`config.mk`:
```
export PLATFORM = asap7
export DESIGN_NAME = tdm_demux
export DESIGN_NICKNAME = d
export VERILOG_FILES = /design/src/rtl/tdm_demux.sv
export SDC_FILE = /design/constraint.sdc
export NUM_CORES = 1
export LEC_CHECK = 0
export BUFFER_PORTS_ARGS = -buffer_cell BUFx2_ASAP7_75t_R
export CAP_MARGIN = 20
export CORE_MARGIN = 2
export CORE_UTILIZATION = 40
export CORNER = TC
export CTS_CLUSTER_SIZE = 16
export DETAILED_ROUTE_END_ITERATION = 8
export GPL_TIMING_DRIVEN = 0
export PLACE_DENSITY_LB_ADDON = 0.25
export SETUP_SLACK_MARGIN = 40.0
export SYNTH_ARGS = -nofsm -noshare
export SYNTH_HDL_FRONTEND = slang
export SYNTH_SLANG_ARGS = --single-unit
```
`constraint.sdc`:
```
# times in ps, capacitances in fF
create_clock -name clk -period 400 [get_ports clk]
set_clock_uncertainty 15 [all_clocks]
set_input_delay 80 -clock clk [delete_from_list [all_inputs] [get_ports clk]]
set_output_delay 80 -clock clk [all_outputs]
set_load 1 [all_outputs]
```
`src/rtl/tdm_demux.sv`:
```
// tdm_demux: receive end of the TDM sample link.
//
// Accepts one W-bit slot per cycle in which din_valid is high. A slot with sof high starts a
// frame. Slots are steered into shadow registers, and all N channels are published to ch_data
// together once the final slot of the frame has been accepted.
//
// Optional feature (macro TDM_PARITY_EN): each frame carries one extra slot after channel N-1.
// That slot holds the XOR of the N data words. A frame is published only if this parity matches;
// on a mismatch the frame is discarded and frame_err pulses. Without the macro, frames are
// exactly N slots and no parity logic is built.
//
// Ports:
//   clk          system clock, rising edge
//   rst_n        asynchronous active-low reset
//   din          slot sample
//   din_valid    din holds a slot this cycle
//   sof          marks din as slot 0 (only meaningful with din_valid)
//   ch_data      published channels, channel k at bits [k*W +: W]
//   frame_valid  one-cycle pulse: ch_data was just updated
//   frame_err    one-cycle pulse: a frame was discarded
//   in_frame     high while a frame is being received
module tdm_demux #(
  parameter int unsigned W = 8,
  parameter int unsigned N = 4
) (
  input  logic           clk,
  input  logic           rst_n,
  input  logic [W-1:0]   din,
  input  logic           din_valid,
  input  logic           sof,
  output logic [N*W-1:0] ch_data,
  output logic           frame_valid,
  output logic           frame_err,
  output logic           in_frame
);

  localparam int unsigned SW = $clog2(N + 1);
  localparam int unsigned IW = (N > 1) ? $clog2(N) : 1;
`ifdef TDM_PARITY_EN
  localparam int unsigned LastIdx = N;
`else
  localparam int unsigned LastIdx = N - 1;
`endif
  localparam logic [SW-1:0] LastSlot = SW'(LastIdx);

  typedef enum logic [0:0] {StHunt, StRecv} state_e;

  state_e               state_q, state_d;
  logic [SW-1:0]        slot_q, slot_d;
  logic [N-1:0][W-1:0]  shadow_q, shadow_d;
  logic [N*W-1:0]       ch_data_q, ch_data_d;
  logic                 frame_valid_q, frame_valid_d;
  logic                 frame_err_q, frame_err_d;
  logic [N-1:0][W-1:0]  frame_words;
  logic [IW-1:0]        slot_idx;

  // Non-final slots always have an index below N, so the narrow index is exact where used.
  assign slot_idx = slot_q[IW-1:0];

`ifdef TDM_PARITY_EN
  logic [W-1:0] parity;

  always_comb begin
    parity = '0;
    for (int k = 0; k < int'(N); k++) begin
      parity = parity ^ shadow_q[k];
    end
  end

  // All data words are already in the shadow when the parity slot arrives.
  assign frame_words = shadow_q;
`else
  // The final data slot bypasses the shadow and lands in ch_data on the same edge.
  always_comb begin
    frame_words        = shadow_q;
    frame_words[N-1]   = din;
  end
`endif

  always_comb begin
    state_d       = state_q;
    slot_d        = slot_q;
    shadow_d      = shadow_q;
    ch_data_d     = ch_data_q;
    frame_valid_d = 1'b0;
    frame_err_d   = 1'b0;

    if (din_valid) begin
      unique case (state_q)
        StHunt: begin
          if (sof) begin
            shadow_d[0] = din;
            slot_d      = SW'(1);
            state_d     = StRecv;
          end
        end
        StRecv: begin
          if (sof) begin
            // Early sof: drop the partial frame and restart from this sample.
            frame_err_d = 1'b1;
            shadow_d[0] = din;
            slot_d      = SW'(1);
          end else if (slot_q == LastSlot) begin
            state_d = StHunt;
            slot_d  = '0;
`ifdef TDM_PARITY_EN
            if (din == parity) begin
              ch_data_d     = frame_words;
              frame_valid_d = 1'b1;
            end else begin
              frame_err_d = 1'b1;
            end
`else
            shadow_d[N-1] = din;
            ch_data_d     = frame_words;
            frame_valid_d = 1'b1;
`endif
          end else begin
            shadow_d[slot_idx] = din;
            slot_d             = slot_q + SW'(1);
          end
        end
        default: begin
          state_d = StHunt;
          slot_d  = '0;
        end
      endcase
    end
  end

  always_ff @(posedge clk or negedge rst_n) begin
    if (!rst_n) begin
      state_q       <= StHunt;
      slot_q        <= '0;
      shadow_q      <= '0;
      ch_data_q     <= '0;
      frame_valid_q <= 1'b0;
      frame_err_q   <= 1'b0;
    end else begin
      state_q       <= state_d;
      slot_q        <= slot_d;
      shadow_q      <= shadow_d;
      ch_data_q     <= ch_data_d;
      frame_valid_q <= frame_valid_d;
      frame_err_q   <= frame_err_d;
    end
  end

  assign ch_data     = ch_data_q;
  assign frame_valid = frame_valid_q;
  assign frame_err   = frame_err_q;
  assign in_frame    = (state_q == StRecv);

endmodule

```
==> reports/metrics.cfg, run 1 <==
[worst_setup_path]
cp_slowest_cell=DFFASRHQNx1
cpMostUsedCell=BUFx6f
critPathMaxStageDelay_ps=84
reg2reg_depth=7
r2r-start=slot_q[1]
critPathKind=register to register
timing.rr.end=ch_data[0]
critPathCaptureType=register
critPathBufInv=4
cp.arrival_ps=334
startpoint_type=register
crit_path_cell_trace=OR2x2 -> OR5x1 -> BUFx6f -> INVx4 -> BUFx12f -> BUFx6f -> OA21x2
crit_start=slot_q[1]
critPathTopFamily=simple AND/OR/NAND/NOR gates
critPathMaxFanout=10
r2r_slack_ps=97
cp_data_required_time_ps=431

[power]
comb_power_share_pct=36.3
power_mw=0.753
swShare_pct=30.7
leakage_nw=34.3
worst_ir_drop_vdd_mv=3.86
p_seq_share_pct=46.0
powerDensity_nw_per_um2=15200
pwr-share-clk_pct=17.8
p_int_mw=0.521
p_switching_mw=0.231

[routing]
routed_wl_um=732
vias=2487
ant_nets=0
route.m3.wl_um=336
vias_per_cell=5.63
drt-initial-drc-count=129
route.detailed.drc=0
drt_pass1_iterations=4
wire_per_inst_um=1.66
wl_m4_um=62
m2_length_um=290

[synthesis]
synthFlopType=DFFASRHQNx1
synth_top_area_cell=DFFASRHQNx1
synth_comb_area_leader=compound AO/OA/AOI/OAI gates
yosysWarnings=1
synthCells=249
synthTopCellsByArea=DFFASRHQNx1, OA21x2, NAND2x1
synth-simple-area-share_pct=14.9
ys_seq_elements=62
synthXorXnorAreaFrac_pct=0
synth_area_um2=39.9
synth.distinct_cells=23
yosysTopAreaCellShare_pct=58.9
synth_compound_area_share_pct=16.6
async_flop_share_pct=100
yosysSeqAreaShare_pct=58.9
syn_area_per_cell_um2=0.160
synth_fa_ha_area_share_pct=0

[sta]
period_share_pct=75.8
rsz0062_at_grt=no
period_minus_slack_ps=303
slew_headroom_pct=12.0
worstMarginPinSlew_ps=282
setup_violations=0
hold_viol=0
clock.fmax_mhz=3300
setup-tns-final_ps=0
finalMaxSlewViolations=0

[floorplanning]
coreArea_um2=96.1
dieArea_um2=196
die_height_um=14.0
io_pins=47
initial_core_util_pct=41.5
row_count=36
fp.dieW_um=14.0

[final_layout]
areaGrowthSynthToFinish_pct=24.3
final_cell_count_no_fill=442
antennaDiodeCount=0
fillers=535
multi_input_area_um2=12.6
drive_gt1_share_pct=39.2
fin_nets=377
seq_area_um2=23.5
layout_common_cells=DFFASRHQNx1, TIEHIx1, BUFx2

[min_path]
hp-class=primary input to register
hp-start=din_valid
min_path_cells=2
min_to=slot_q[2]

[clock_tree]
clk_latency_ps=62
holdBufCountCts=0
ctsResizeCount=0
clk_pin_slew_ps=32
root_buffer=BUFx2
clockBufferDepth=2
h-tree-depth=3
cts_made_buffers=9
cts_tree=built
cts_sinks=62
postCtsSetupRepairBufs=0

[global_route]
grt_pass1_vias=2271
grt_pass1_wl_um=1180
grt_usage_pct=4.72
grt_max_degree=63
overflow=0

[placed_design]
portBuffers=44
gp_congestion=0.547
dp_hpwl_um=530
placedCellCount=426

[run]
maxCapViolations=0

[status]
status=completed

## cell families after synthesis
kind of cell    after synthesis
compound gates               64
buf+inv                      55
flops                        62
other cells                   1
simple gates                 67
## cell type report
class                   count  share of cell area [%]
flip-flops and latches     62                    47.4
multi-input cells         131                    25.4
tie cells                  62                    5.47
well taps                  72                    4.24
plain buffers              15                    3.91
repair buffers             44                    6.47
clock buffers              13                    2.91
clock inverters             3                   0.529
inverters                  40                    3.65
## metrics by stage
step | cell area (um^2) | util (%) | hold slack [ps] | setup slack (ps)
floorplan | 42.6 | - | 41.5 | 116
global placement | 47.9 | 49.8 | 43.5 | 103
detailed placement | 47.9 | 49.8 | 44.3 | 103
CTS | 49.6 | 51.6 | 10.1 | 98.3
global route | 49.6 | 51.6 | 8.76 | 91.2
finish | 49.6 | 51.6 | 11.9 | 96.8
## power groups by stage
stage          Clock [mW]  Sequential (mW)  Combinational [mW]
3_5_place_dp            0            0.353               0.277
5_1_grt             0.142            0.351               0.292
3_3_place_gp            0            0.352               0.275
4_1_cts             0.136            0.347               0.278
2_1_floorplan           0            0.347               0.200
6_report            0.134            0.346               0.273
## cells in the mapped netlist, drive strengths merged (2+ instances only)
| library cell | number |
|---|---|
| DFFASRHQN | 62 |
| INV | 40 |
| NAND2 | 51 |
| OR5 | 3 |
| BUF | 15 |
| AND3 | 2 |
| OR2 | 2 |
| AND2 | 7 |
| OA21 | 51 |
| AO21 | 10 |
## worst max path at each step
stage	slack (ps)	cells after the start	endpoint
detailed placement	103	8	ch_data[19]
CTS	98	7	ch_data[0]
finish	97	7	ch_data[0]
floorplan	116	8	ch_data[0]
global route	91	7	ch_data[0]
global placement	103	8	ch_data[23]
## sequential cells by signal, summed over array words and instances, names as in the netlist
name and flops:
frame_err 1, frame_valid 1, slot_q 3, ch_data 32, in_frame 1, frame_words 24
## worst register-to-register path, stage by stage (launching register included)
cell and delay (ps):
DFFASRHQNx1 84, OR2x2 35, OR5x1 50, BUFx6f 25, INVx4 12, BUFx12f 21
BUFx6f 22, OA21x2 24
## per-layer routing
layer	GRT usage (%)	share of wire, %	up-vias
M5	2.50	5.7	0
M1	-	-	942
M3	8.74	46	133
M2	10.4	40	1373
M7	0	0	-
M4	1.56	8.5	39
M6	0	0	0
No activity file was read; power rests on OpenSTA's default activity.
==> run 2, diff against run 1 <==
Settings changed: ABC_AREA from default to 1.
Clock period 400 ps to 290 ps, I/O delays scaled along.
==> run 2 against run 1 <==
Total power up 22%. Cell count up 18%. Global-route usage up 0.49 points. Synthesized cell count up 23%. First-iteration DRC count down 60%. Utilization about the same.
==> reports/metrics.cfg, run 2 <==
[synthesis]
yosys-top-cells-count=OAI21x1, INVx1, DFFASRHQNx1  ; was DFFASRHQNx1, NAND2x1, OA21x2
yosysSeqAreaShare_pct=50.1  ; was 58.9%
syn_area_per_cell_um2=0.153  ; was 0.160 um^2
yosysTopAreaCellShare_pct=50.1  ; was 58.9%
synthCells=307  ; was 249
synthXorXnorAreaFrac_pct=0  ; unchanged
synthFlopType=DFFASRHQNx1  ; unchanged
async_flop_share_pct=100  ; unchanged
synth-simple-area-share_pct=12.9  ; was 14.9%
yosysWarnings=1  ; unchanged
synth_comb_area_leader=compound AO/OA/AOI/OAI gates  ; unchanged
synth_compound_area_share_pct=25.6  ; was 16.6%
synth_top_area_cell=DFFASRHQNx1  ; unchanged
synthTopCellsByArea=DFFASRHQNx1, OAI21x1, INVx1  ; was DFFASRHQNx1, OA21x2, NAND2x1
synth.most_common_cell=OAI21x1  ; was DFFASRHQNx1
synth.distinct_cells=19  ; was 23
synth_fa_ha_area_share_pct=0  ; unchanged
synth_area_um2=46.9  ; was 39.9 um^2
ys_seq_elements=62  ; unchanged

[run]
maxCapViolations=0  ; unchanged

[placed_design]
dp_hpwl_um=676  ; was 530 um
portBuffers=45  ; was 44
gp_congestion=0.536  ; was 0.547
place_ws_ps=12.5  ; was 103 ps
placedCellCount=491  ; was 426

[sta]
layout_setup_ws_ps=38.2  ; was 96.8 ps
period_minus_slack_ps=252  ; was 303 ps
setup-tns-final_ps=0  ; unchanged
worstMarginPinSlew_ps=284  ; was 282 ps
timing.hold.ws_ps=9.63  ; was 11.9 ps
hold_viol=0  ; unchanged
slew_headroom_pct=11.2  ; was 12.0%
finalMaxSlewViolations=0  ; unchanged
period_share_pct=86.8  ; was 75.8%
clock.fmax_mhz=3970  ; was 3300 MHz
setup_violations=0  ; unchanged
rsz0062_at_grt=yes  ; was no

[routing]
vias_per_cell=5.81  ; was 5.63
routed_wl_um=929  ; was 732 um
m2_length_um=357  ; was 290 um
drt-initial-drc-count=51  ; was 129
wl_m4_um=87  ; was 62 um
wire_per_inst_um=1.78  ; was 1.66 um
route.detailed.drc=0  ; unchanged
route.m3.wl_um=448  ; was 336 um
vias=3033  ; was 2487
drt_pass1_iterations=4  ; unchanged
ant_nets=0  ; unchanged

[clock_tree]
clockBufferDepth=2  ; unchanged
root_buffer=BUFx4  ; was BUFx2
cts_tree=built  ; unchanged
clk_pin_slew_ps=21  ; was 32 ps
h-tree-depth=3  ; unchanged
cts_sinks=62  ; unchanged
clk_latency_ps=63  ; was 62 ps
cts_made_buffers=9  ; unchanged

[floorplanning]
coreArea_um2=113  ; was 96.1 um^2
dieArea_um2=220  ; was 196 um^2
initial_core_util_pct=41.4  ; was 41.5%
fp.dieW_um=14.8  ; was 14.0 um
io_pins=47  ; unchanged
die_height_um=14.8  ; was 14.0 um
row_count=39  ; was 36

[final_layout]
layout_common_cells=OAI21x1, INVx1, DFFASRHQNx1, TIEHIx1, BUFx2  ; was DFFASRHQNx1, TIEHIx1, BUFx2
fillers=627  ; was 535
fin_nets=451  ; was 377
mostFrequentLayoutCell=OAI21x1
utilization_pct=51.7  ; was 51.6%
antennaDiodeCount=0  ; unchanged
drive_gt1_share_pct=24.1  ; was 39.2%
largest_reg_flops=32  ; unchanged
areaGrowthSynthToFinish_pct=24.7  ; was 24.3%
final_cell_count_no_fill=522  ; was 442

[status]
status=completed  ; unchanged

[worst_setup_path]
crit_start=in_frame  ; was slot_q[1]
cp_data_required_time_ps=319  ; was 431 ps
critPathCaptureType=register  ; unchanged
critPathKind=register to register  ; unchanged
startpoint_type=register  ; unchanged
reg2reg_depth=8  ; was 7
cp.arrival_ps=281  ; was 334 ps
critPathMaxFanout=10  ; unchanged
r2r-start=in_frame  ; was slot_q[1]

[min_path]
hp-class=primary input to register  ; unchanged
min_path_cells=3  ; was 2
hp-start=din[2]  ; was din_valid

[global_route]
grt_usage_pct=5.21  ; was 4.72%
grt_pass1_wl_um=1480  ; was 1180 um
overflow=0  ; unchanged
grt_max_degree=63  ; unchanged
grt_pass1_vias=2828  ; was 2271

[power]
worst_ir_drop_vdd_mv=5.74  ; was 3.86 mV
powerDensity_nw_per_um2=15700  ; was 15200 nW/um^2
leakage_nw=39.5  ; was 34.3 nW

[run 2: path summary, 6_finish.rpt]
check / end / slack (ps)
max in group asynchronous: slot_q[0] / 168
hold / removal: frame_words[10] / 10
setup / recovery: ch_data[20] / 38
hold reg to reg: ch_data[3] / 38
setup reg to reg: ch_data[20] / 38
min in group asynchronous: ch_data[1] / 27
[run 2: worst max-delay path, cell delays in order, from the launching register on]
cell         delay [ps]
DFFASRHQNx1          64
BUFx3                28
INVx5                 7
BUFx3                17
NAND2x2              12
NOR2x2               17
NAND2x2              26
BUFx12f              29
OAI21x1              13
[run 2: layout make-up]
type / instances / area, um^2 / share of cell area, %
Buffer: 14 / 1.97 / 3.37
Clock buffer: 13 / 1.41 / 2.42
Clock inverter: 3 / 0.219 / 0.374
Inverter: 78 / 3.59 / 6.14
Multi-Input combinational cell: 152 / 18.1 / 30.9
Sequential cell: 62 / 23.5 / 40.2
Tap cell: 78 / 2.27 / 3.89
Tie cell: 62 / 2.71 / 4.64
Timing Repair Buffer: 60 / 4.71 / 8.06
[run 2: report_power, final]
part | switching (mW) | internal [mW]
clock network | 0.0914 | 0.0892
registers | 0.0406 | 0.332
logic | 0.224 | 0.142
[run 2: kinds of logic after synthesis]
family,after synthesis
compound gates,103
buf+inv,92
flops,62
other cells,1
simple gates,49
[run 2: timing repair]
action	CTS	global route
gates cloned	0	1
gates resized for setup	3	8
hold buffers	1	0
hold endpoints to repair	1	0
endpoints found under the setup margin	58	41
pin swaps	2	2
setup buffers	7	6
[run 2: metrics by stage]
stage / cell area (um^2) / power [mW]
finish: 58.5 / 0.919
global placement: 55.3 / 0.732
CTS: 57.6 / 0.923
detailed placement: 55.3 / 0.738
floorplan: 49.7 / 0.637
global route: 58.5 / 0.964
[run 2: layer usage]
layer | share of wire, % | GRT usage, %
M5 | 3.8 | 1.95
M4 | 9.4 | 2.76
M6 | 0 | 0
M2 | 38 | 10.8
M7 | 0 | 0
M3 | 48 | 10.1
==> run 3, diff against run 2 <==
Settings changed: SETUP_SLACK_MARGIN 40.0 to default, TNS_END_PERCENT from default to 10.
==> run 3 against run 2 <==
Cell count decreased by 2.5%. First-iteration DRC count decreased by 35%. Combinational power decreased by 5%. Total power increased by 1.9%. Sequential share of layout area increased by 0.78 points. Global-route usage decreased by 0.20 points. Hold slack got worse by 0.18 ps. Die area unchanged.
==> reports/metrics.cfg, run 3 (synthesis results as in run 2) <==
[global_route]
grt_pass1_vias=2762  ; was 2828
grt_max_degree=63  ; unchanged
overflow=0  ; unchanged
grt_usage_pct=5.01  ; was 5.21%
grt_pass1_wl_um=1420  ; was 1480 um

[routing]
drt_pass1_iterations=2  ; was 4
wire_per_inst_um=1.68  ; was 1.78 um
vias_per_cell=5.75  ; was 5.81
ant_nets=0  ; unchanged
wl_m4_um=83  ; was 87 um
route.m3.wl_um=414  ; was 448 um
vias=2925  ; was 3033
routed_wl_um=857  ; was 929 um
route.detailed.drc=0  ; unchanged
drt-initial-drc-count=33  ; was 51
m2_length_um=324  ; was 357 um

[worst_setup_path]
critPathMaxFanout=10  ; unchanged
cp_data_required_time_ps=319  ; about the same
reg2reg_depth=7  ; was 8
crit_start=in_frame  ; unchanged
r2r-start=in_frame  ; unchanged
startpoint_type=register  ; unchanged
cp-endpoint=ch_data[30]  ; was ch_data[20]
cp.arrival_ps=310  ; was 281 ps
r2r_slack_ps=8  ; was 38 ps
timing.rr.end=ch_data[30]  ; was ch_data[20]
critPathCaptureType=register  ; unchanged
critPathKind=register to register  ; unchanged

[sta]
setup-tns-final_ps=0  ; unchanged
period_share_pct=97.1  ; was 86.8%
setup_violations=0  ; unchanged
hold_viol=0  ; unchanged
worstMarginPinSlew_ps=292  ; was 284 ps
slew_headroom_pct=8.76  ; was 11.2%
finalMaxSlewViolations=0  ; unchanged
rsz0062_at_grt=no  ; was yes
layout_setup_ws_ps=8.29  ; was 38.2 ps
period_minus_slack_ps=282  ; was 252 ps
clock.fmax_mhz=3550  ; was 3970 MHz
timing.hold.ws_ps=9.45  ; was 9.63 ps

[power]
comb_power_share_pct=37.3  ; was 39.8%
pwr-share-clk_pct=22.9  ; was 19.6%
worst_ir_drop_vdd_mv=5.84  ; was 5.74 mV
leakage_nw=37.2  ; was 39.5 nW
power_mw=0.936  ; was 0.919 mW
p_int_mw=0.587  ; was 0.563 mW
swShare_pct=37.3  ; was 38.7%
p_seq_share_pct=39.8  ; was 40.5%
p_switching_mw=0.349  ; was 0.356 mW
powerDensity_nw_per_um2=16300  ; was 15700 nW/um^2

[placed_design]
gp_congestion=0.536  ; about the same
dpl_cell_area_um2=55.1  ; was 55.3 um^2
placedCellCount=491  ; unchanged
portBuffers=45  ; unchanged
dp_hpwl_um=655  ; was 676 um
place_ws_ps=-0.244  ; was 12.5 ps

[final_layout]
fin_nets=438  ; was 451
final_cell_count_no_fill=509  ; was 522
layout_common_cells=OAI21x1, INVx1, DFFASRHQNx1, TIEHIx1, BUFx2  ; unchanged
areaGrowthSynthToFinish_pct=22.3  ; was 24.7%
mostFrequentLayoutCell=OAI21x1  ; unchanged
largest_reg_flops=32  ; unchanged
utilization_pct=50.7  ; was 51.7%
antennaDiodeCount=0  ; unchanged
drive_gt1_share_pct=21.3  ; was 24.1%
final_area_um2=57.3  ; was 58.5 um^2

[floorplanning]
die_height_um=14.8  ; unchanged
row_count=39  ; unchanged
dieArea_um2=220  ; unchanged
coreArea_um2=113  ; unchanged
initial_core_util_pct=41.4  ; unchanged
fp.dieW_um=14.8  ; unchanged
io_pins=47  ; unchanged

[min_path]
hp-class=primary input to register  ; unchanged

[clock_tree]
clockBufferDepth=2  ; unchanged
cts_tree=built  ; unchanged
cts_made_buffers=9  ; unchanged
clk_latency_ps=63  ; about the same
h-tree-depth=3  ; unchanged
clk_pin_slew_ps=21  ; about the same
root_buffer=BUFx4  ; unchanged
cts_sinks=62  ; unchanged

[run]
maxCapViolations=0  ; unchanged

[status]
status=completed  ; unchanged

run 3: final cells by class:
class / instances / area [um^2]
flip-flops and latches: 62 / 23.5
plain buffers: 14 / 1.75
clock inverters: 1 / 0.0875
tie cells: 62 / 2.71
repair buffers: 47 / 3.50
inverters: 78 / 3.53
well taps: 78 / 2.27
fillers: 617 / 55.8
multi-input cells: 152 / 18.1
clock buffers: 15 / 1.92
run 3: timing repair:
item                       4_1_cts  5_1_grt
setup buffers                    0        1
hold endpoints to repair         1        0
gates resized for setup          0        0
setup endpoints to repair        0       20
hold buffers                     1        0
run 3: power groups by stage:
| stage | Combinational (mW) | Sequential [mW] | Clock [mW] |
|---|---|---|---|
| after floorplan | 0.260 | 0.375 | 0 |
| after global placement | 0.351 | 0.380 | 0 |
| after detailed placement | 0.354 | 0.381 | 0 |
| after CTS | 0.355 | 0.375 | 0.217 |
| after global routing | 0.377 | 0.378 | 0.226 |
| final | 0.349 | 0.373 | 0.215 |
run 3: worst max-delay path, cell delays in order (launching register included):
cell	delay, ps
DFFASRHQNx1	80
BUFx6f	30
INVx5	8
NAND2x2	12
NOR2x2	31
NAND2x2	33
BUFx12f	30
OAI21x1	14
run 3: layer usage:
| metal | global-route usage, % | up-vias | part of all wire, % |
|---|---|---|---|
| M7 | 0 | - | 0 |
| M6 | 0 | 0 | 0 |
| M5 | 2.07 | 0 | 4.2 |
| M3 | 9.37 | 132 | 48 |
| M2 | 10.6 | 1623 | 38 |
| M4 | 2.69 | 42 | 9.7 |
| M1 | - | 1128 | - |
run 3: worst min path at each step:
| stage | depth (start not counted) | from | to | slack [ps] |
|---|---|---|---|---|
| 3_5_place_dp | 1 | frame_words[11] | ch_data[11] | 41 |
| 2_1_floorplan | 0 | rst_n | ch_data[0] | 22 |
| 3_3_place_gp | 1 | frame_words[1] | ch_data[1] | 41 |
| 6_report | 3 | din[3] | frame_words[11] | 9 |
| 4_1_cts | 3 | din[3] | frame_words[11] | 8 |
| 5_1_grt | 3 | din[3] | frame_words[11] | 8 |
